==> src/rtl/alu_if.sv <==
// rtl/alu_if.sv - operand/command bus and registered result bus of the ALU
// Ports (as interface members):
//   i_opa, i_opb   operands A/B            i_cin        carry-in
//   i_ce           clock enable            i_mode       1 = arithmetic, 0 = logical
//   i_inp_valid    bit0 = A valid, bit1 = B valid
//   i_cmd          operation code
//   o_res          result (WIDTH+2 bits)   o_cout/o_oflow  carry / borrow-overflow
//   o_e/o_g/o_l    compare flags           o_err        error
// master drives the i_* side, slave (the ALU) drives the o_* side.
interface alu_if #(
  parameter int WIDTH  = 8,
  parameter int CWIDTH = 4
);
  logic [WIDTH-1:0]  i_opa;
  logic [WIDTH-1:0]  i_opb;
  logic              i_cin;
  logic              i_ce;
  logic              i_mode;
  logic [1:0]        i_inp_valid;
  logic [CWIDTH-1:0] i_cmd;
  logic [WIDTH+1:0]  o_res;
  logic              o_cout;
  logic              o_oflow;
  logic              o_e;
  logic              o_g;
  logic              o_l;
  logic              o_err;

  modport master (
    output i_opa, i_opb, i_cin, i_ce, i_mode, i_inp_valid, i_cmd,
    input  o_res, o_cout, o_oflow, o_e, o_g, o_l, o_err
  );

  modport slave (
    input  i_opa, i_opb, i_cin, i_ce, i_mode, i_inp_valid, i_cmd,
    output o_res, o_cout, o_oflow, o_e, o_g, o_l, o_err
  );
endinterface

==> src/rtl/alu.sv <==
// rtl/alu.sv - registered arithmetic/logic unit with operand wait and 3-cycle multiply
// Ports:
//   i_clk   rising-edge clock
//   i_rst   synchronous active-high reset, highest priority
//   bus     alu_if.slave: operands, command, valid/enable in; result and flags out
module alu #(
  parameter int WIDTH  = 8,
  parameter int CWIDTH = 4
) (
  input  logic i_clk,
  input  logic i_rst,
  alu_if.slave bus
);
  localparam int W2 = WIDTH + 2;
  localparam logic [W2-1:0] W2_ONE = {{(W2-1){1'b0}}, 1'b1};

  typedef enum logic [1:0] {S_IDLE, S_WAIT, S_MUL1, S_MUL2} state_t;

  state_t            r_state, w_state_nxt;
  logic [3:0]        r_cnt, w_cnt_nxt;
  logic              r_wmode, w_wmode_nxt;
  logic [CWIDTH-1:0] r_wcmd, w_wcmd_nxt;
  logic [W2-1:0]     r_mul_res, w_mul_nxt;
  logic [W2-1:0]     r_res, w_res_nxt;
  logic              r_cout, r_oflow, r_e, r_g, r_l, r_err;
  logic              w_cout_nxt, w_oflow_nxt, w_e_nxt, w_g_nxt, w_l_nxt, w_err_nxt;

  logic [W2-1:0]      w_a, w_b, w_cin, w_add, w_addc, w_mul_prod;
  logic [2*WIDTH-1:0] w_rol_dbl, w_ror_dbl;
  int unsigned        w_cmd_n;
  logic               w_two_op, w_need_a, w_need_b, w_invalid, w_missing, w_partial, w_restart;
  logic [W2-1:0]      w_calc_res;
  logic               w_calc_cout, w_calc_oflow, w_calc_e, w_calc_g, w_calc_l, w_calc_err;

  assign w_cmd_n = 32'(bus.i_cmd);
  assign w_a     = {2'b00, bus.i_opa};
  assign w_b     = {2'b00, bus.i_opb};
  assign w_cin   = {{(W2-1){1'b0}}, bus.i_cin};
  assign w_add   = w_a + w_b;
  assign w_addc  = w_a + w_b + w_cin;
  // Rotations: shift a doubled copy so wrapped bits land in the kept half.
  assign w_rol_dbl = {bus.i_opa, bus.i_opa} << bus.i_opb[2:0];
  assign w_ror_dbl = {bus.i_opa, bus.i_opa} >> bus.i_opb[2:0];
  assign w_mul_prod = (bus.i_cmd == CWIDTH'(9)) ? (w_a + W2_ONE) * (w_b + W2_ONE)
                                                : (w_a << 1) * w_b;

  // Operand-class decode for the current command.
  always_comb begin
    w_two_op  = 1'b0;
    w_need_a  = 1'b0;
    w_need_b  = 1'b0;
    w_invalid = 1'b0;
    if (bus.i_mode) begin
      case (w_cmd_n)
        0, 1, 2, 3, 8, 9, 10: w_two_op = 1'b1;
        4, 5:                 w_need_a = 1'b1;
        6, 7:                 w_need_b = 1'b1;
        default:              w_invalid = 1'b1;
      endcase
    end else begin
      case (w_cmd_n)
        0, 1, 2, 3, 4, 5, 12, 13: w_two_op = 1'b1;
        6, 8, 9:                  w_need_a = 1'b1;
        7, 10, 11:                w_need_b = 1'b1;
        default:                  w_invalid = 1'b1;
      endcase
    end
  end

  assign w_missing = (w_need_a && !bus.i_inp_valid[0]) || (w_need_b && !bus.i_inp_valid[1]);
  assign w_partial = w_two_op && (bus.i_inp_valid != 2'b11);
  // Waiting restarts whenever we were idle or the command changed under us.
  assign w_restart = (r_state == S_IDLE) || (bus.i_mode != r_wmode) || (bus.i_cmd != r_wcmd);

  // Single-cycle result datapath.
  always_comb begin
    w_calc_res   = '0;
    w_calc_cout  = 1'b0;
    w_calc_oflow = 1'b0;
    w_calc_e     = 1'b0;
    w_calc_g     = 1'b0;
    w_calc_l     = 1'b0;
    w_calc_err   = 1'b0;
    if (w_invalid || w_missing) begin
      w_calc_err = 1'b1;
    end else if (bus.i_mode) begin
      case (w_cmd_n)
        0: begin w_calc_res = w_add;  w_calc_cout = w_add[WIDTH];  end
        1: begin w_calc_res = w_a - w_b; w_calc_oflow = (w_a < w_b); end
        2: begin w_calc_res = w_addc; w_calc_cout = w_addc[WIDTH]; end
        3: begin w_calc_res = w_a - w_b - w_cin; w_calc_oflow = (w_a < (w_b + w_cin)); end
        4: w_calc_res = w_a + W2_ONE;
        5: w_calc_res = w_a - W2_ONE;
        6: w_calc_res = w_b + W2_ONE;
        7: w_calc_res = w_b - W2_ONE;
        8: begin
          w_calc_e = (w_a == w_b);
          w_calc_g = (w_a > w_b);
          w_calc_l = (w_a < w_b);
        end
        default: w_calc_res = '0;
      endcase
    end else begin
      case (w_cmd_n)
        0:  w_calc_res = {2'b00, bus.i_opa & bus.i_opb};
        1:  w_calc_res = {2'b00, ~(bus.i_opa & bus.i_opb)};
        2:  w_calc_res = {2'b00, bus.i_opa | bus.i_opb};
        3:  w_calc_res = {2'b00, ~(bus.i_opa | bus.i_opb)};
        4:  w_calc_res = {2'b00, bus.i_opa ^ bus.i_opb};
        5:  w_calc_res = {2'b00, ~(bus.i_opa ^ bus.i_opb)};
        6:  w_calc_res = {2'b00, ~bus.i_opa};
        7:  w_calc_res = {2'b00, ~bus.i_opb};
        8:  w_calc_res = {2'b00, bus.i_opa >> 1};
        9:  w_calc_res = {2'b00, bus.i_opa << 1};
        10: w_calc_res = {2'b00, bus.i_opb >> 1};
        11: w_calc_res = {2'b00, bus.i_opb << 1};
        12: begin w_calc_res = {2'b00, w_rol_dbl[2*WIDTH-1:WIDTH]}; w_calc_err = |bus.i_opb[WIDTH-1:4]; end
        13: begin w_calc_res = {2'b00, w_ror_dbl[WIDTH-1:0]};       w_calc_err = |bus.i_opb[WIDTH-1:4]; end
        default: w_calc_res = '0;
      endcase
    end
  end

  // Next-state and next-output logic; outputs default to zero.
  always_comb begin
    w_state_nxt = r_state;
    w_cnt_nxt   = r_cnt;
    w_wmode_nxt = r_wmode;
    w_wcmd_nxt  = r_wcmd;
    w_mul_nxt   = r_mul_res;
    w_res_nxt   = '0;
    w_cout_nxt  = 1'b0;
    w_oflow_nxt = 1'b0;
    w_e_nxt     = 1'b0;
    w_g_nxt     = 1'b0;
    w_l_nxt     = 1'b0;
    w_err_nxt   = 1'b0;
    if (!bus.i_ce) begin
      w_state_nxt = S_IDLE;
    end else begin
      case (r_state)
        S_MUL1: begin
          w_state_nxt = S_MUL2;
          w_res_nxt   = r_res;
        end
        S_MUL2: begin
          w_state_nxt = S_IDLE;
          w_res_nxt   = r_mul_res;
        end
        default: begin
          w_state_nxt = S_IDLE;
          if (bus.i_inp_valid == 2'b00) begin
            w_state_nxt = S_IDLE;
          end else if (w_partial) begin
            if (w_restart) begin
              w_state_nxt = S_WAIT;
              w_cnt_nxt   = 4'd1;
              w_wmode_nxt = bus.i_mode;
              w_wcmd_nxt  = bus.i_cmd;
            end else if (r_cnt == 4'd15) begin
              w_err_nxt = 1'b1;
            end else begin
              w_state_nxt = S_WAIT;
              w_cnt_nxt   = r_cnt + 4'd1;
            end
          end else if (bus.i_mode && (w_cmd_n == 9 || w_cmd_n == 10)) begin
            // Product is captured now and released two edges later; RES holds meanwhile.
            w_state_nxt = S_MUL1;
            w_res_nxt   = r_res;
            w_mul_nxt   = w_mul_prod;
          end else begin
            w_res_nxt   = w_calc_res;
            w_cout_nxt  = w_calc_cout;
            w_oflow_nxt = w_calc_oflow;
            w_e_nxt     = w_calc_e;
            w_g_nxt     = w_calc_g;
            w_l_nxt     = w_calc_l;
            w_err_nxt   = w_calc_err;
          end
        end
      endcase
    end
  end

  always_ff @(posedge i_clk) begin
    if (i_rst) begin
      r_state   <= S_IDLE;
      r_cnt     <= '0;
      r_wmode   <= 1'b0;
      r_wcmd    <= '0;
      r_mul_res <= '0;
      r_res     <= '0;
      r_cout    <= 1'b0;
      r_oflow   <= 1'b0;
      r_e       <= 1'b0;
      r_g       <= 1'b0;
      r_l       <= 1'b0;
      r_err     <= 1'b0;
    end else begin
      r_state   <= w_state_nxt;
      r_cnt     <= w_cnt_nxt;
      r_wmode   <= w_wmode_nxt;
      r_wcmd    <= w_wcmd_nxt;
      r_mul_res <= w_mul_nxt;
      r_res     <= w_res_nxt;
      r_cout    <= w_cout_nxt;
      r_oflow   <= w_oflow_nxt;
      r_e       <= w_e_nxt;
      r_g       <= w_g_nxt;
      r_l       <= w_l_nxt;
      r_err     <= w_err_nxt;
    end
  end

  assign bus.o_res   = r_res;
  assign bus.o_cout  = r_cout;
  assign bus.o_oflow = r_oflow;
  assign bus.o_e     = r_e;
  assign bus.o_g     = r_g;
  assign bus.o_l     = r_l;
  assign bus.o_err   = r_err;
endmodule

==> src/flat_wrapper.sv <==
// flat-port wrapper written by rule: the top's interface ports become plain ports
module alu_flat 
#(
  parameter int WIDTH  = 8,
  parameter int CWIDTH = 4
)
  (i_clk, i_rst, bus_i_opa, bus_i_opb, bus_i_cin, bus_i_ce, bus_i_mode, bus_i_inp_valid, bus_i_cmd, bus_o_res, bus_o_cout, bus_o_oflow, bus_o_e, bus_o_g, bus_o_l, bus_o_err);
  alu_if #(.WIDTH(WIDTH), .CWIDTH(CWIDTH)) bus_i ();
  input  logic i_clk;
  input  logic i_rst;
  input wire logic [$bits(bus_i.i_opa)-1:0] bus_i_opa;
  input wire logic [$bits(bus_i.i_opb)-1:0] bus_i_opb;
  input wire logic [$bits(bus_i.i_cin)-1:0] bus_i_cin;
  input wire logic [$bits(bus_i.i_ce)-1:0] bus_i_ce;
  input wire logic [$bits(bus_i.i_mode)-1:0] bus_i_mode;
  input wire logic [$bits(bus_i.i_inp_valid)-1:0] bus_i_inp_valid;
  input wire logic [$bits(bus_i.i_cmd)-1:0] bus_i_cmd;
  output wire logic [$bits(bus_i.o_res)-1:0] bus_o_res;
  output wire logic [$bits(bus_i.o_cout)-1:0] bus_o_cout;
  output wire logic [$bits(bus_i.o_oflow)-1:0] bus_o_oflow;
  output wire logic [$bits(bus_i.o_e)-1:0] bus_o_e;
  output wire logic [$bits(bus_i.o_g)-1:0] bus_o_g;
  output wire logic [$bits(bus_i.o_l)-1:0] bus_o_l;
  output wire logic [$bits(bus_i.o_err)-1:0] bus_o_err;
  assign bus_i.i_opa = bus_i_opa;
  assign bus_i.i_opb = bus_i_opb;
  assign bus_i.i_cin = bus_i_cin;
  assign bus_i.i_ce = bus_i_ce;
  assign bus_i.i_mode = bus_i_mode;
  assign bus_i.i_inp_valid = bus_i_inp_valid;
  assign bus_i.i_cmd = bus_i_cmd;
  assign bus_o_res = bus_i.o_res;
  assign bus_o_cout = bus_i.o_cout;
  assign bus_o_oflow = bus_i.o_oflow;
  assign bus_o_e = bus_i.o_e;
  assign bus_o_g = bus_i.o_g;
  assign bus_o_l = bus_i.o_l;
  assign bus_o_err = bus_i.o_err;
  alu #(.WIDTH(WIDTH), .CWIDTH(CWIDTH)) u_core (.i_clk(i_clk), .i_rst(i_rst), .bus(bus_i));
endmodule
==> config.mk <==
export PLATFORM = asap7
export DESIGN_NAME = alu_flat
export DESIGN_NICKNAME = d
export VERILOG_FILES = /design/src/rtl/alu_if.sv /design/src/rtl/alu.sv /design/src/flat_wrapper.sv
export SDC_FILE = /design/constraint.sdc
export NUM_CORES = 1
export LEC_CHECK = 0
export ABC_CLOCK_PERIOD_IN_PS = 1013
export BUFFER_PORTS_ARGS = -buffer_cell BUFx4_ASAP7_75t_R
export CORE_MARGIN = 1
export CORE_UTILIZATION = 60
export CORNER = BC
export CTS_CLUSTER_DIAMETER = 10
export DETAILED_ROUTE_END_ITERATION = 10
export HOLD_SLACK_MARGIN = 15.0
export PLACE_DENSITY = 0.9
export SLEW_MARGIN = 20
export SYNTH_ARGS = -nofsm -noshare
export SYNTH_HDL_FRONTEND = slang
export SYNTH_SLANG_ARGS = --single-unit
==> constraint.sdc <==
# times in ps, capacitances in fF
create_clock -name i_clk -period 1013 [get_ports i_clk]
set_input_delay 202.6 -clock i_clk [delete_from_list [all_inputs] [get_ports i_clk]]
set_output_delay 202.6 -clock i_clk [all_outputs]
set_load 10 [all_outputs]
==> asap7_excerpts/config.mk <==
# From asap7/config.mk (excerpt)
# A value set with ?= is a default, which the design's own settings replace.
export DONT_USE_CELLS          = *x1p*_ASAP7* *xp*_ASAP7*
export DONT_USE_CELLS          += SDF* ICG*
export PLACE_DENSITY ?= 0.60
export MIN_ROUTING_LAYER       ?= M2
export MIN_CLK_ROUTING_LAYER   ?= M4
export MAX_ROUTING_LAYER       ?= M7
==> asap7_excerpts/tech.lef <==
# From asap7/lef/asap7_tech_1x_201209.lef (excerpt)
LAYER M1
  TYPE ROUTING ;
  DIRECTION VERTICAL ;
  PITCH 0.036 ;
  WIDTH 0.018 ;
END M1
LAYER M2
  TYPE ROUTING ;
  DIRECTION HORIZONTAL ;
  WIDTH 0.018 ;
  PITCH 0.045 0.036 ;
END M2
LAYER M3
  TYPE ROUTING ;
  DIRECTION VERTICAL ;
  PITCH 0.036 ;
  WIDTH 0.018 ;
END M3
LAYER M4
  TYPE ROUTING ;
  DIRECTION HORIZONTAL ;
  PITCH 0.048 ;
  WIDTH 0.024 ;
END M4
LAYER M5
  TYPE ROUTING ;
  DIRECTION VERTICAL ;
  PITCH 0.048 ;
  WIDTH 0.024 ;
END M5
LAYER M6
  TYPE ROUTING ;
  DIRECTION HORIZONTAL ;
  PITCH 0.064 ;
  WIDTH 0.032 ;
END M6
LAYER M7
  TYPE ROUTING ;
  DIRECTION VERTICAL ;
  PITCH 0.064 ;
  WIDTH 0.032 ;
  TYPE ROUTING ;
  DIRECTION VERTICAL ;
END M7
# From asap7/lef/asap7sc7p5t_28_R_1x_220121a.lef (excerpt)
SITE asap7sc7p5t
  CLASS CORE ;
  SIZE 0.054 BY 0.270 ;
END asap7sc7p5t
==> asap7_excerpts/setRC.tcl <==
# From asap7/setRC.tcl (excerpt)
# kohm/um and fF/um, for estimates until the routed wires are extracted.
set_layer_rc -layer M2 -resistance 4.62311E-02 -capacitance 1.84542E-01
set_layer_rc -layer M3 -resistance 3.63251E-02 -capacitance 1.53955E-01
set_layer_rc -layer M4 -resistance 2.03083E-02 -capacitance 1.89434E-01
set_layer_rc -layer M5 -resistance 1.93005E-02 -capacitance 1.71593E-01
set_layer_rc -layer M6 -resistance 1.18619E-02 -capacitance 1.76146E-01
set_layer_rc -layer M7 -resistance 1.25311E-02 -capacitance 1.47030E-01
set_wire_rc -signal -resistance 3.23151E-02 -capacitance 1.73323E-01
set_wire_rc -clock -resistance 5.13971E-02 -capacitance 1.44549E-01
==> asap7_excerpts/cells.lib <==
/* An excerpt, not the whole library; the values are those that the flow read. It holds, for a
   selection of cell families, the type with the most instances after synthesis of run 1. It also
   covers part of the worst setup path after layout of run 1. Some of that path's arcs have their
   delay table, in full. Of an arc's conditions, only those that set its delay on the path are kept.
   All files have the units and conditions of the first. Everything else is left out. */
/* asap7/lib/NLDM/asap7sc7p5t_AO_RVT_FF_nldm_211120.lib.gz */
library (asap7sc7p5t_AO_RVT_FF_nldm_211120) {
  delay_model : table_lookup;
  capacitive_load_unit (1,ff);
  leakage_power_unit : "1pW";
  time_unit : "1ps";
  voltage_unit : "1V";
  nom_temperature : 0;
  nom_voltage : 0.77;
  operating_conditions (PVT_0P77V_0C) {
    process : 1;
    temperature : 0;
    voltage : 0.77;
  }
  lu_table_template (delay_template_7x7_x1) {
    variable_1 : input_net_transition;
    variable_2 : total_output_net_capacitance;
  }
  cell (AO21x1_ASAP7_75t_R) {
    area : 0.08748;
    leakage_power () {
      value : 82.0151;
    }
    pin (Y) {
      direction : output;
      function : "(A1 * A2) + (B)";
      max_capacitance : 46.08;
    }
    pin (A1) {
      direction : input;
      capacitance : 0.620008;
      rise_capacitance : 0.620008;
      fall_capacitance : 0.611597;
    }
    pin (A2) {
      direction : input;
      capacitance : 0.634173;
      rise_capacitance : 0.634173;
      fall_capacitance : 0.634001;
    }
    pin (B) {
      direction : input;
      capacitance : 0.634463;
      rise_capacitance : 0.626818;
      fall_capacitance : 0.634463;
    }
  }
  cell (AO31x2_ASAP7_75t_R) {
    area : 0.23328;
    pin (Y) {
      direction : output;
      function : "(A1 * A2 * A3) + (B)";
      max_capacitance : 92.16;
      timing () {
        related_pin : "A2";
        timing_sense : positive_unate;
        timing_type : combinational;
        cell_rise (delay_template_7x7_x1) {
          index_1 ("5, 10, 20, 40, 80, 160, 320");
          index_2 ("1.44, 2.88, 5.76, 11.52, 23.04, 46.08, 92.16");
          values ( \
            "15.7694, 18.3227, 22.7057, 30.6654, 46.0255, 76.4924, 137.292", \
            "16.7558, 19.3087, 23.6916, 31.6592, 47.0192, 77.4866, 138.288", \
            "18.6581, 21.2461, 25.6403, 33.6053, 48.9628, 79.4196, 140.218", \
            "21.4422, 24.0438, 28.4983, 36.5846, 51.9967, 82.4734, 143.285", \
            "25.5048, 28.1472, 32.6413, 40.7105, 56.2372, 86.9325, 147.698", \
            "30.9803, 33.8141, 38.4161, 46.507, 62.0104, 92.5792, 153.621", \
            "38.2458, 41.4264, 46.3433, 54.6071, 70.2682, 100.896, 161.861" \
          );
        }
      }
    }
    pin (A1) {
      direction : input;
      capacitance : 1.23661;
      rise_capacitance : 1.22024;
      fall_capacitance : 1.23661;
    }
    pin (A2) {
      direction : input;
      capacitance : 1.15767;
      rise_capacitance : 1.15767;
      fall_capacitance : 1.15603;
    }
    pin (A3) {
      direction : input;
      capacitance : 1.1476;
      rise_capacitance : 1.1476;
      fall_capacitance : 1.14603;
    }
    pin (B) {
      direction : input;
      capacitance : 0.995971;
      rise_capacitance : 0.995971;
      fall_capacitance : 0.99529;
    }
  }
}
/* asap7/lib/NLDM/asap7sc7p5t_INVBUF_RVT_FF_nldm_220122.lib.gz */
library (asap7sc7p5t_INVBUF_RVT_FF_nldm_211120) {
  cell (INVx1_ASAP7_75t_R) {
    area : 0.04374;
    leakage_power () {
      value : 32.6162;
    }
    pin (Y) {
      direction : output;
      function : "!A";
      max_capacitance : 46.08;
    }
    pin (A) {
      direction : input;
      capacitance : 0.683716;
      rise_capacitance : 0.683678;
      fall_capacitance : 0.683716;
    }
  }
}
/* asap7/lib/NLDM/asap7sc7p5t_SIMPLE_RVT_FF_nldm_211120.lib.gz */
library (asap7sc7p5t_SIMPLE_RVT_FF_nldm_250407) {
  lu_table_template (delay_template_7x7) {
    variable_1 : input_net_transition;
    variable_2 : total_output_net_capacitance;
  }
  cell (AND2x2_ASAP7_75t_R) {
    area : 0.08748;
    cell_leakage_power : 91.3895;
    leakage_power () {
      value : 91.3895;
    }
    pin (Y) {
      direction : output;
      function : "(A * B)";
      max_capacitance : 92.16;
    }
    pin (A) {
      direction : input;
      capacitance : 0.565527;
      rise_capacitance : 0.565527;
      fall_capacitance : 0.554236;
    }
    pin (B) {
      direction : input;
      capacitance : 0.577011;
      rise_capacitance : 0.576139;
      fall_capacitance : 0.577011;
    }
  }
  cell (MAJx2_ASAP7_75t_R) {
    area : 0.13122;
    pin (Y) {
      direction : output;
      function : "(A * B) + (A * C) + (B * C)";
      max_capacitance : 92.16;
      timing () {
        related_pin : "C";
        timing_sense : positive_unate;
        timing_type : combinational;
        when : "(!A * B)";
        cell_fall (delay_template_7x7) {
          index_1 ("5, 10, 20, 40, 80, 160, 320");
          index_2 ("1.44, 2.88, 5.76, 11.52, 23.04, 46.08, 92.16");
          values ( \
            "19.4787, 22.0238, 26.22, 33.548, 47.25, 74.1126, 127.639", \
            "20.8327, 23.3755, 27.5774, 34.9111, 48.6112, 75.4806, 129.027", \
            "23.2751, 25.8125, 30.0167, 37.3536, 51.0621, 77.9285, 131.46", \
            "27.2151, 29.8201, 34.1, 41.498, 55.2253, 82.0925, 135.631", \
            "32.8908, 35.6421, 40.0452, 47.5941, 61.4261, 88.3516, 141.877", \
            "41.1653, 44.1324, 48.7748, 56.5461, 70.5465, 97.4658, 151.056", \
            "53.8078, 57.1327, 62.2559, 70.4565, 84.713, 111.675, 165.274" \
          );
        }
      }
    }
    pin (A) {
      direction : input;
      capacitance : 0.660089;
      rise_capacitance : 0.660089;
      fall_capacitance : 0.659783;
    }
    pin (B) {
      direction : input;
      capacitance : 1.2507;
      rise_capacitance : 1.23965;
      fall_capacitance : 1.2507;
    }
    pin (C) {
      direction : input;
      capacitance : 1.07706;
      rise_capacitance : 1.07451;
      fall_capacitance : 1.07706;
    }
  }
  cell (NAND2x1_ASAP7_75t_R) {
    area : 0.08748;
    cell_leakage_power : 73.0228;
    leakage_power () {
      value : 73.0228;
    }
    pin (Y) {
      direction : output;
      function : "(!A) + (!B)";
      max_capacitance : 46.08;
    }
    pin (A) {
      direction : input;
      capacitance : 1.07898;
      rise_capacitance : 1.07898;
      fall_capacitance : 1.04531;
    }
    pin (B) {
      direction : input;
      capacitance : 1.08055;
      rise_capacitance : 1.07894;
      fall_capacitance : 1.08055;
    }
  }
  cell (XNOR2x2_ASAP7_75t_R) {
    area : 0.16038;
    cell_leakage_power : 154.365;
    leakage_power () {
      value : 154.365;
    }
    pin (Y) {
      direction : output;
      function : "(A * B) + (!A * !B)";
      max_capacitance : 92.16;
    }
    pin (A) {
      direction : input;
      capacitance : 1.08224;
      rise_capacitance : 1.07583;
      fall_capacitance : 1.08224;
    }
    pin (B) {
      direction : input;
      capacitance : 1.01434;
      rise_capacitance : 1.01434;
      fall_capacitance : 0.918217;
    }
  }
}
# == Cells and area after synthesis of run 1, for the excerpt's cell types ==
# synth_cells_by_type
lib_cell,count,area_um2
INVx1,105,4.593
AO21x1,83,7.261
AND2x2,81,7.086
NAND2x1,79,6.911
XNOR2x2,77,12.349
MAJx2,21,2.756
AO31x2,3,0.700
other types (40),607,77.843
total,1056,119.498

# == Slew, load and delay along the final worst setup path of run 1 ==
# Extracted parasitics: loads include the wires, and delays are computed at the effective capacitance, not at the whole load.
# layout_path_start
path_type,input -> register
input_arrival_ps,202.6
# layout_path_arcs
lib_cell,pins,edges,input_wire_delay_ps,in_slew_ps,load_cap_fF,arc_delay_ps
BUFx4,A to Y,rise to rise,0.0,0.1,65.26,42.6
INVx1,A to Y,rise to fall,27.4,140.7,15.06,73.8
NAND2x1,A to Y,fall to rise,2.4,108.1,2.63,36.7
FAx1,B to SN,rise to fall,0.3,40.7,1.85,50.6
FAx1,CI to CON,fall to rise,0.2,40.4,2.12,31.7
FAx1,CON to SN,rise to fall,0.0,44.1,0.82,14.7
INVx1,A to Y,fall to rise,0.1,26.6,2.33,15.8
FAx1,B to CON,rise to fall,0.2,20.4,2.30,23.2
FAx1,CON to SN,fall to rise,0.0,31.7,0.79,15.5
INVx1,A to Y,rise to fall,0.1,26.7,1.76,12.1
FAx1,CI to SN,fall to fall,0.2,15.3,3.01,57.9
MAJx2,A to Y,fall to fall,0.1,62.7,1.15,31.9
MAJx2,C to Y,fall to fall,0.1,9.7,0.98,19.9
XNOR2x2,B to Y,fall to rise,0.0,7.8,1.68,21.4
XNOR2x1,A to Y,rise to rise,0.1,9.6,1.69,17.4
XNOR2x1,A to Y,rise to rise,0.1,17.4,1.75,19.5
XNOR2x1,B to Y,rise to rise,0.1,17.8,2.12,19.2
OR3x1,C to Y,rise to rise,0.1,19.2,1.24,16.1
AO31x2,A2 to Y,rise to rise,0.1,10.2,0.65,15.4
OA211x2,A2 to Y,rise to rise,0.0,7.4,0.68,17.9
# layout_capture
t_arrival_ps,787.5
t_required_ps,1048.0
setup_slack_ps,260.5

==> key figures, run 1 <==
Clocking
  – # clock sinks: 37
  – CTS tree: built
  – Worst-Skew Late Latency: 43 ps
  – CTS Hold Bufs: 0
  – Post-CTS Setup Bufs: 0
  – Post-CTS Resized: 0
  – Clock Pin Slew Worst Setup and Hold Paths: 18 ps
  – H-tree lvl count: 2
  – CTS Buf Count: 5
  – Clk buf depth: 2
  – Root Buffer: BUFx4

Synthesis
  – Synth unique cells: 47
  – Synth Warn #: 1
  – Mapped Cells: 1056
  – Share of the synthesized area in the top cell type: 10.33%
  – Post-synthesis adder-cell area fraction: 9.822%
  – Mapped Area: 119.5 sq um
  – Simple-gate portion of the synthesized area: 27.46%
  – Sequential share of the synthesized area: 9.029%
  – Largest family of logic cells by synthesized area: compound AO/OA/AOI/OAI gates
  – Syn nets: 1127
  – XOR/XNOR Fraction of Synth Area: 13.91%
  – Compound-gate portion of the synthesized area: 30.56%
  – Post-synth top area cell: XNOR2x2
  – Syn Area/Cell: 0.1132 sq um
  – Async set-reset flop share out of synthesis: 0%
  – Main flop type after synthesis: DFFHQNx1
  – Synth area leaders: XNOR2x2 (10%), DFFHQNx1 (9.0%), FAx1 (7.5%), OA211x2 (7.3%), AO21x1 (6.1%)
  – Seq cells post-synth: 37

Power and ir drop
  – Sw Ratio: 43.36%
  – Seq pwr share: 14.2%
  – P_leak: 85.16 nW
  – Clk pwr share: 8.7%
  – Net load switching power: 0.1760 mW
  – Total power: 0.4060 mW
  – Comb power frac: 77.1%
  – Maximum VDD drop: 1110 uV
  – Power per Cell Area: 3348 nW/um^2
  – Int Pwr: 0.2299 mW

Outcome
  – Status: completed

STA
  – Tmin final: 752.5 ps
  – Final Setup Violations: 0
  – Setup Skew: 2.997 ps
  – Total negative slack: 0 ps
  – Final setup margin: 260.5 ps
  – Period utilisation layout: 74.29%
  – Slew headroom: 50.51%
  – Slew Viols, Final: 0
  – Final Hold Vio Count: 0
  – RSZ-0062 raised after global routing: false
  – Fmax: 1.329 GHz
  – Worst-Margin Slew: 158.4 ps

Placed design
  – DP HPWL: 2242 um
  – Pre-CTS worst setup slack: 216.0 ps
  – Buffers on Ports: 42
  – Post-placement cell count: 1122
  – RePlAce Congestion: 0.6560

Detailed routing
  – Avg Vias per Cell: 8.927
  – Via Count: 10.09k
  – Wire length per cell: 2.613 um
  – Drt total wl: 2953 um
  – Post-DRT Antenna Nets: 0
  – Drt drc: 0
  – Drt pass-1 iters: 4
  – 1st-iter DRT viols: 381

Setup path
  – CP Launch Type: input port
  – R2r startpoint: u_core.r_state[1]
  – Crit Path Class: input port to flip-flop
  – CP endpoint kind: flip-flop
  – Flop2flop setup slack: 788 ps
  – Worst r2r dst: u_core.bus.o_res[8]
  – CP max FO: 70
  – Crit path required time: 1048 ps
  – R2R cell count: 6
  – Crit path arrival time: 788 ps

Worst hold path
  – Hold Path Depth: 1
  – Hold Crit Class: flip-flop to flip-flop
  – Hold path endpoint: u_core.r_mul_res[7]
  – Hold Crit Start: u_core.r_mul_res[7]

Final layout
  – Fin nets: 1098
  – Area of the multi-input gates: 97.70 sq um
  – Area Growth Syn to Fin: 1.500%
  – Most common cell after layout, fill and taps aside: INVx1
  – Most frequent cells in the layout: INVx1 (105), AO21x1 (83), AND2x2 (81)
  – Fill cell count: 961
  – Share of cells above drive strength 1: 41.15%
  – Non-filler cells, final: 1130
  – Register area: 10.79 sq um
  – Ant. Diodes: 0

Die
  – # IOs: 43
  – Die height: 16.11 um
  – Starting Density: 61.81%
  – Core Area: 193.3 sq um
  – # rows: 51
  – Die area: 259.6 sq um
  – Die width: 16.11 um

Job
  – Max-cap violations: 0

GRT
  – Vias in the first global route: 8806
  – Gr usage total: 13.28%
  – Overflow after GRT: 0
  – First-pass GRT wire length: 4509 um
  – Largest net degree at the start of global routing: 71
[kinds of logic after synthesis]
logic type      count (synthesis)
simple gates                  360
flops                          37
xor+xnor                      103
compound gates                305
buf+inv                       186
fa+ha+maj                      65
[Yosys cell counts (5+ instances only)]
cell type / n
AND2x2: 81
AND3x1: 33
AND4x1: 17
AO21x1: 83
AO221x1: 12
AO32x1: 11
AOI211x1: 10
AOI21x1: 20
AOI221x1: 5
AOI22x1: 5
BUFx2: 64
BUFx3: 7
BUFx6f: 5
DFFHQNx1: 37
FAx1: 44
INVx1: 105
MAJx2: 21
NAND2x1: 79
NOR2x1: 50
OA211x2: 75
OA21x2: 27
OA222x2: 9
OA22x2: 9
OAI21x1: 16
OR2x2: 30
OR3x1: 38
OR4x1: 15
XNOR2x1: 6
XNOR2x2: 77
XOR2x2: 19
[area by class of cell]
type,instances,share of cell area [%]
Sequential cell,37,8.895
Multi-Input combinational cell,833,80.55
Inverter,108,3.931
Clock inverter,3,0.2164
Tap cell,102,2.452
Timing Repair Buffer,42,3.534
Clock buffer,5,0.4207
[routing by layer]
metal	wire (um)	GRT usage, %	vias to the layer above
M3	1440	27.02	1050
M5	101	2.817	9
M4	556	4.965	143
M1	-	-	3538
M2	850	29.69	5348
M6	4	0	0
M7	0	0	-
[power groups by stage]
stage	logic (mW)	clock network, mW	registers, mW
5_1_grt	0.323	0.0372	0.0577
4_1_cts	0.311	0.0355	0.0577
3_3_place_gp	0.307	0	0.0598
3_5_place_dp	0.311	0	0.0598
2_1_floorplan	0.285	0	0.0595
6_report	0.313	0.0353	0.0577
[how the worst max path moves through the flow]
stage / to / startpoint / cells past startpoint
final: u_core.r_mul_res[9] / bus_i_opb[0] / 18
after global routing: u_core.r_mul_res[9] / bus_i_opb[0] / 18
after CTS: u_core.r_mul_res[9] / bus_i_opb[2] / 19
after detailed placement: u_core.r_mul_res[9] / bus_i_opb[2] / 19
after global placement: u_core.r_mul_res[9] / bus_i_opb[2] / 19
after floorplan: u_core.r_mul_res[9] / bus_i_opb[0] / 26
[flip-flops by register name, indices dropped and copies added, names as in the netlist]
signal	flops
u_core.bus.o_res	10
u_core.bus.o_cout	1
u_core.bus.o_oflow	1
u_core.bus.o_g	1
u_core.bus.o_err	1
u_core.bus.o_e	1
u_core.r_cnt	4
u_core.r_mul_res	10
u_core.r_state	2
u_core.r_wmode	1
u_core.bus.o_l	1
u_core.r_wcmd	4
[critical path: stages]
cell	delay (ps)
BUFx4	43
INVx1	74
NAND2x1	37
FAx1	51
FAx1	46
INVx1	16
FAx1	39
INVx1	12
FAx1	58
MAJx2	32
MAJx2	20
XNOR2x2	21
XNOR2x1	17
XNOR2x1	20
XNOR2x1	19
OR3x1	16
AO31x2	15
OA211x2	18
[stage by stage]
step	hold WS, ps	instance area, sq um	utilization (%)
finish	40.39	121.3	62.74
global route	41.62	121.3	62.74
CTS	40.32	121.3	62.74
detailed placement	39.83	120.5	62.34
global placement	39.79	120.5	62.34
floorplan	38.33	119.5	-
Note: power is estimated with default switching activity, not from simulation.
==> inputs of run 2 (changes only) <==
--- a/config.mk
+++ b/config.mk
@@ -5,7 +5,7 @@
 export SDC_FILE = /design/constraint.sdc
 export NUM_CORES = 1
 export LEC_CHECK = 0
-export ABC_CLOCK_PERIOD_IN_PS = 1013
+export ABC_CLOCK_PERIOD_IN_PS = 750
 export BUFFER_PORTS_ARGS = -buffer_cell BUFx4_ASAP7_75t_R
 export CORE_MARGIN = 1
 export CORE_UTILIZATION = 60
==> constraint.sdc (replaced) <==
# times in ps, capacitances in fF
create_clock -name i_clk -period 750 [get_ports i_clk]
set_input_delay 150 -clock i_clk [delete_from_list [all_inputs] [get_ports i_clk]]
set_output_delay 150 -clock i_clk [all_outputs]
set_load 10 [all_outputs]
==> key figures, run 2 (synthesis gave the netlist of run 1 again) <==
Detailed routing
  – Drt total wl: 2970 um (+0.58%)
  – Drt drc: 0 (unchanged)
  – Avg Vias per Cell: 8.857 (-0.79%)
  – Wire length per cell: 2.603 um (-0.39%)
  – Via Count: 10.11k (+0.18%)
  – WL M2: 883 um (+3.9%)
  – Post-DRT Antenna Nets: 0 (unchanged)
  – DR WL M4: 537 um (-3.4%)
  – 1st-iter DRT viols: 297 (-22%)
  – Routed wl M3: 1436 um (-0.28%)
  – Drt pass-1 iters: 4 (unchanged)

Placed design
  – RePlAce Congestion: 0.6664 (+1.6%)
  – Post-placement cell count: 1133 (+0.98%)
  – Buffers on Ports: 42 (unchanged)
  – DP HPWL: 2288 um (+2.1%)
  – Pre-CTS worst setup slack: 39.60 ps (-176.4 ps)
  – Placed Area: 121.5 sq um (+0.80%)

Setup path
  – CP endpoint kind: flip-flop
  – Max stage delay on crit path: 59 ps (-15 ps)
  – Crit path arrival time: 700 ps (-87 ps)
  – Slowest-stage cell, CP: FAx1
  – Worst r2r dst: u_core.bus.o_res[8]
  – Crit. path cell count: 20 (+2)
  – Crit path cell chain: BUFx4 > AND4x1 > AND3x2 > XNOR2x2 > OR2x2 > FAx1 > FAx1 > INVx1 > FAx1 > INVx1 > FAx1 > MAJx2 > MAJx2 > XNOR2x2 > XNOR2x1 > XNOR2x1 > XNOR2x1 > OR3x1 > AO31x2 > OA211x2
  – R2r startpoint: u_core.r_state[1]
  – CP Launch Type: input port
  – Crit Path Class: input port to flip-flop
  – CP bufs+invs: 3 (-1)
  – Flop2flop setup slack: 524 ps (-264 ps)
  – CP max FO: 22 (-69%)
  – Top Family by Delay on Critical Path: adder cells
  – Crit path required time: 785 ps (-263 ps)
  – Cell repeated most along the worst path: FAx1
  – R2R cell count: 6 (unchanged)

Die
  – # rows: 51 (unchanged)
  – Die width: 16.11 um (unchanged)
  – Core Area: 193.3 sq um (unchanged)
  – Die area: 259.6 sq um (unchanged)
  – # IOs: 43 (unchanged)
  – Starting Density: 61.81% (unchanged)
  – Die height: 16.11 um (unchanged)

GRT
  – Vias in the first global route: 8804 (-0.023%)
  – Overflow after GRT: 0 (unchanged)
  – First-pass GRT wire length: 4523 um (+0.31%)
  – Largest net degree at the start of global routing: 41 (-42%)
  – Gr usage total: 13.34% (+0.054 points)

Final layout
  – Fin nets: 1109 (+1.0%)
  – Core Util, Final: 63.42% (+0.68 points)
  – Ant. Diodes: 0 (unchanged)
  – Most frequent cells in the layout: INVx1 (105), AO21x1 (83), AND2x2 (81)
  – Finished Cell Area: 122.6 sq um (+1.1%)
  – Most common cell after layout, fill and taps aside: INVx1
  – Area Growth Syn to Fin: 2.598%
  – Share of cells above drive strength 1: 41.77% (+0.62 points)
  – Non-filler cells, final: 1141 (+0.97%)

Power and ir drop
  – Maximum VDD drop: 1614 uV (+45%)
  – Total power: 0.5653 mW (+39%)
  – Int Pwr: 0.3279 mW (+43%)
  – Power per Cell Area: 4611 nW/um^2 (+38%)
  – Seq pwr share: 13.8% (-0.4 points)
  – Sw Ratio: 41.97% (-1.4 points)
  – P_leak: 86.27 nW (+1.3%)
  – Net load switching power: 0.2372 mW (+35%)
  – Comb power frac: 74.9% (-2.2 points)
  – Clk pwr share: 11.4% (+2.7 points)

STA
  – Final Setup Violations: 0 (unchanged)
  – Worst-Margin Slew: 87.87 ps (-70.51 ps)
  – Period utilisation layout: 88.71%
  – Slew headroom: 72.54% (+22 points)
  – Fmax: 1.503 GHz
  – Tmin final: 665.3 ps
  – RSZ-0062 raised after global routing: false
  – Setup Skew: 2.690 ps (-0.3065 ps)
  – Slew Viols, Final: 0 (unchanged)
  – Hold slack: 40.70 ps (+0.3038 ps)
  – Final Hold Vio Count: 0 (unchanged)
  – Final setup margin: 84.69 ps (-175.8 ps)
  – Total negative slack: 0 ps (unchanged)

Clocking
  – # clock sinks: 37 (unchanged)
  – Root Buffer: BUFx4
  – CTS Hold Bufs: 0 (unchanged)
  – CTS tree: built
  – Post-CTS Setup Bufs: 0 (unchanged)
  – Clock Pin Slew Worst Setup and Hold Paths: 20 ps (+2 ps)
  – Worst-Skew Late Latency: 42 ps (about the same)
  – Clk buf depth: 2 (unchanged)
  – Post-CTS Resized: 0 (unchanged)
  – CTS Buf Count: 5 (unchanged)
  – H-tree lvl count: 2 (unchanged)

Worst hold path
  – Hold Crit Class: flip-flop to flip-flop
  – Hold path endpoint: u_core.r_cnt[3]
  – Hold Path Depth: 1 (unchanged)
  – Hold Crit Start: u_core.r_cnt[3]

Job
  – Max-cap violations: 0 (unchanged)

Outcome
  – Status: completed
run 2: cell count changes in the layout (fill, tap and decap cells not counted):
cell / previous run / this run
BUFx24: 0 / 1
BUFx3: 0 / 11
INVx3: 2 / 1
INVx5: 0 / 1
INVx6: 1 / 0
run 2: how the worst max path moves through the flow:
stage,to,slack [ps],start
2_1_floorplan,u_core.r_mul_res[9],48,bus_i_opb[0]
3_3_place_gp,u_core.r_mul_res[9],45,bus_i_opa[3]
3_5_place_dp,u_core.r_mul_res[9],40,bus_i_opa[3]
4_1_cts,u_core.r_mul_res[9],91,bus_i_opa[3]
5_1_grt,u_core.r_mul_res[9],71,bus_i_opa[3]
6_report,u_core.r_mul_res[9],85,bus_i_opa[3]
run 2: routing by layer:
layer  up-vias  global-route usage, %  part of all wire [%]
M1        3560                      -                     -
M2        5320                  30.61                    30
M3        1065                  26.95                    48
M4         147                  4.215                    18
M5          14                  2.973                   3.6
M6           0                      0                  0.24
M7           -                      0                     0
run 2: cell type report:
type / count / area, sq um
Tap cell: 102 / 2.974
Sequential cell: 37 / 10.79
Clock inverter: 2 / 0.1750
Multi-Input combinational cell: 833 / 97.70
Inverter: 108 / 4.768
Timing Repair Buffer: 53 / 5.249
Fill cell: 988 / 70.73
Clock buffer: 6 / 0.9477
run 2: power groups by stage:
stage / clock network (mW) / registers [mW] / logic, mW
final: 0.0643 / 0.0779 / 0.423
after global routing: 0.0668 / 0.0779 / 0.436
after CTS: 0.0644 / 0.0780 / 0.421
after detailed placement: 0 / 0.0808 / 0.420
after global placement: 0 / 0.0808 / 0.415
after floorplan: 0 / 0.0803 / 0.385
==> inputs of run 3 (changes only) <==
--- a/config.mk
+++ b/config.mk
@@ -5,7 +5,7 @@
 export SDC_FILE = /design/constraint.sdc
 export NUM_CORES = 1
 export LEC_CHECK = 0
-export ABC_CLOCK_PERIOD_IN_PS = 750
+export ABC_CLOCK_PERIOD_IN_PS = 860
 export BUFFER_PORTS_ARGS = -buffer_cell BUFx4_ASAP7_75t_R
 export CORE_MARGIN = 1
 export CORE_UTILIZATION = 60
==> constraint.sdc (replaced) <==
# times in ps, capacitances in fF
create_clock -name i_clk -period 860 [get_ports i_clk]
set_input_delay 172 -clock i_clk [delete_from_list [all_inputs] [get_ports i_clk]]
set_output_delay 172 -clock i_clk [all_outputs]
set_load 10 [all_outputs]
==> key figures, run 3 (synthesis gave the netlist of run 1 again) <==
Outcome
  – Status: completed

Setup path
  – Flop2flop setup slack: 633 ps (+109 ps)
  – Worst r2r dst: u_core.bus.o_res[8]
  – R2r startpoint: u_core.r_state[1]
  – Crit Path Class: input port to flip-flop
  – CP endpoint kind: flip-flop
  – R2R cell count: 6 (unchanged)
  – Crit path required time: 895 ps (+110 ps)
  – CP max FO: 46 (+110%)
  – Crit path arrival time: 744 ps (+43 ps)
  – CP Launch Type: input port

Detailed routing
  – Drt pass-1 iters: 4 (unchanged)
  – Routed wl M3: 1451 um (+1.0%)
  – WL M2: 844 um (-4.4%)
  – Highest metal used: M6
  – Post-DRT Antenna Nets: 0 (unchanged)
  – Via Count: 9952 (-1.5%)
  – Drt total wl: 2944 um (-0.88%)
  – Wire length per cell: 2.598 um (-0.18%)
  – Avg Vias per Cell: 8.784 (-0.83%)
  – 1st-iter DRT viols: 397 (+34%)
  – DR WL M4: 534 um (-0.56%)
  – Drt drc: 0 (unchanged)

Die
  – # IOs: 43 (unchanged)
  – # rows: 51 (unchanged)
  – Starting Density: 61.81% (unchanged)
  – Die height: 16.11 um (unchanged)
  – Die width: 16.11 um (unchanged)
  – Core Area: 193.3 sq um (unchanged)
  – Die area: 259.6 sq um (unchanged)

Clocking
  – # clock sinks: 37 (unchanged)
  – Root Buffer: BUFx4
  – CTS tree: built
  – CTS Hold Bufs: 0 (unchanged)
  – Clk buf depth: 2 (unchanged)
  – CTS Buf Count: 5 (unchanged)
  – H-tree lvl count: 2 (unchanged)
  – Clock Pin Slew Worst Setup and Hold Paths: 20 ps (about the same)
  – Post-CTS Setup Bufs: 0 (unchanged)
  – Post-CTS Resized: 0 (unchanged)
  – Worst-Skew Late Latency: 43 ps (about the same)

Final layout
  – Ant. Diodes: 0 (unchanged)
  – Most frequent cells in the layout: INVx1 (105), AO21x1 (83), AND2x2 (81)
  – Finished Cell Area: 121.9 sq um (-0.57%)
  – Share of cells above drive strength 1: 41.32% (-0.45 points)
  – Area Growth Syn to Fin: 2.013%
  – Non-filler cells, final: 1133 (-0.70%)
  – Most common cell after layout, fill and taps aside: INVx1
  – Fin nets: 1101 (-0.72%)
  – Core Util, Final: 63.05% (-0.36 points)

STA
  – Slew Viols, Final: 0 (unchanged)
  – Slew headroom: 58.43% (-14 points)
  – Setup Skew: 2.695 ps (+0.004550 ps)
  – Worst-Margin Slew: 133.0 ps (+45.16 ps)
  – Final setup margin: 151.6 ps (+66.95 ps)
  – RSZ-0062 raised after global routing: false
  – Tmin final: 708.4 ps
  – Hold slack: 40.90 ps (+0.2042 ps)
  – Final Setup Violations: 0 (unchanged)
  – Period utilisation layout: 82.37%
  – Fmax: 1.412 GHz
  – Total negative slack: 0 ps (unchanged)
  – Final Hold Vio Count: 0 (unchanged)

GRT
  – First-pass GRT wire length: 4520 um (about the same)
  – Overflow after GRT: 0 (unchanged)
  – Gr usage total: 13.37% (+0.035 points)
  – Vias in the first global route: 8726 (-0.89%)
  – Largest net degree at the start of global routing: 51 (+24%)

Power and ir drop
  – Total power: 0.4930 mW (-13%)
  – Power per Cell Area: 4044 nW/um^2 (-12%)
  – Maximum VDD drop: 1095 uV (-32%)
  – P_leak: 85.75 nW (-0.60%)

Worst hold path
  – Hold Crit Class: flip-flop to flip-flop
  – Hold Crit Start: u_core.r_cnt[3]
  – Hold Path Depth: 1 (unchanged)
  – Hold path endpoint: u_core.r_cnt[3]

Placed design
  – Post-placement cell count: 1125 (-0.71%)
  – Placed Area: 120.8 sq um (-0.58%)
  – Buffers on Ports: 42 (unchanged)
  – Pre-CTS worst setup slack: 108.9 ps (+69.32 ps)
  – RePlAce Congestion: 0.6581 (-1.2%)
  – DP HPWL: 2237 um (-2.3%)

Job
  – Max-cap violations: 0 (unchanged)
## run 3: final cells by class
cell class	count	area, sq um
tap	102	2.974
clock inverter	2	0.1750
multi-input combinational	833	97.70
timing repair buffer	45	4.549
fill	1001	71.43
inverter	108	4.768
sequential	37	10.79
clock buffer	6	0.9477
## run 3: worst max-delay path: stages
cell and delay [ps]:
BUFx4 35, AND4x1 36, AND3x2 31, XNOR2x2 34, OR2x2 21, FAx1 42, FAx1 47, INVx1 16
FAx1 39, INVx1 13, FAx1 58, MAJx2 32, MAJx2 20, XNOR2x2 21, XNOR2x1 17, XNOR2x1 20
XNOR2x1 19, OR3x1 16, AO31x2 15, OA211x2 18
## run 3: per-layer routing
metal	global-route usage [%]	vias up
M5	2.848	15
M3	27.30	1019
M2	29.50	5238
M4	5.295	136
M7	0	-
M1	-	3544
M6	0	0
## run 3: where the power goes
| group | leakage, nW | internal [mW] | switching (mW) |
|---|---|---|---|
| clock network | 0.968 | 0.0309 | 0.0254 |
| logic | 78.7 | 0.188 | 0.181 |
| registers | 6.09 | 0.0666 | 0.00128 |
| total | 85.7 | 0.285 | 0.207 |
## run 3: worst max-delay path by stage
stage                      start             endpoint  slack [ps]
detailed placement  bus_i_opa[0]  u_core.r_mul_res[9]         109
floorplan           bus_i_opb[0]  u_core.r_mul_res[9]         136
global route        bus_i_opa[0]  u_core.r_mul_res[9]         137
CTS                 bus_i_opa[0]  u_core.r_mul_res[9]         161
finish              bus_i_opa[0]  u_core.r_mul_res[9]         152
global placement    bus_i_opa[0]  u_core.r_mul_res[9]         117
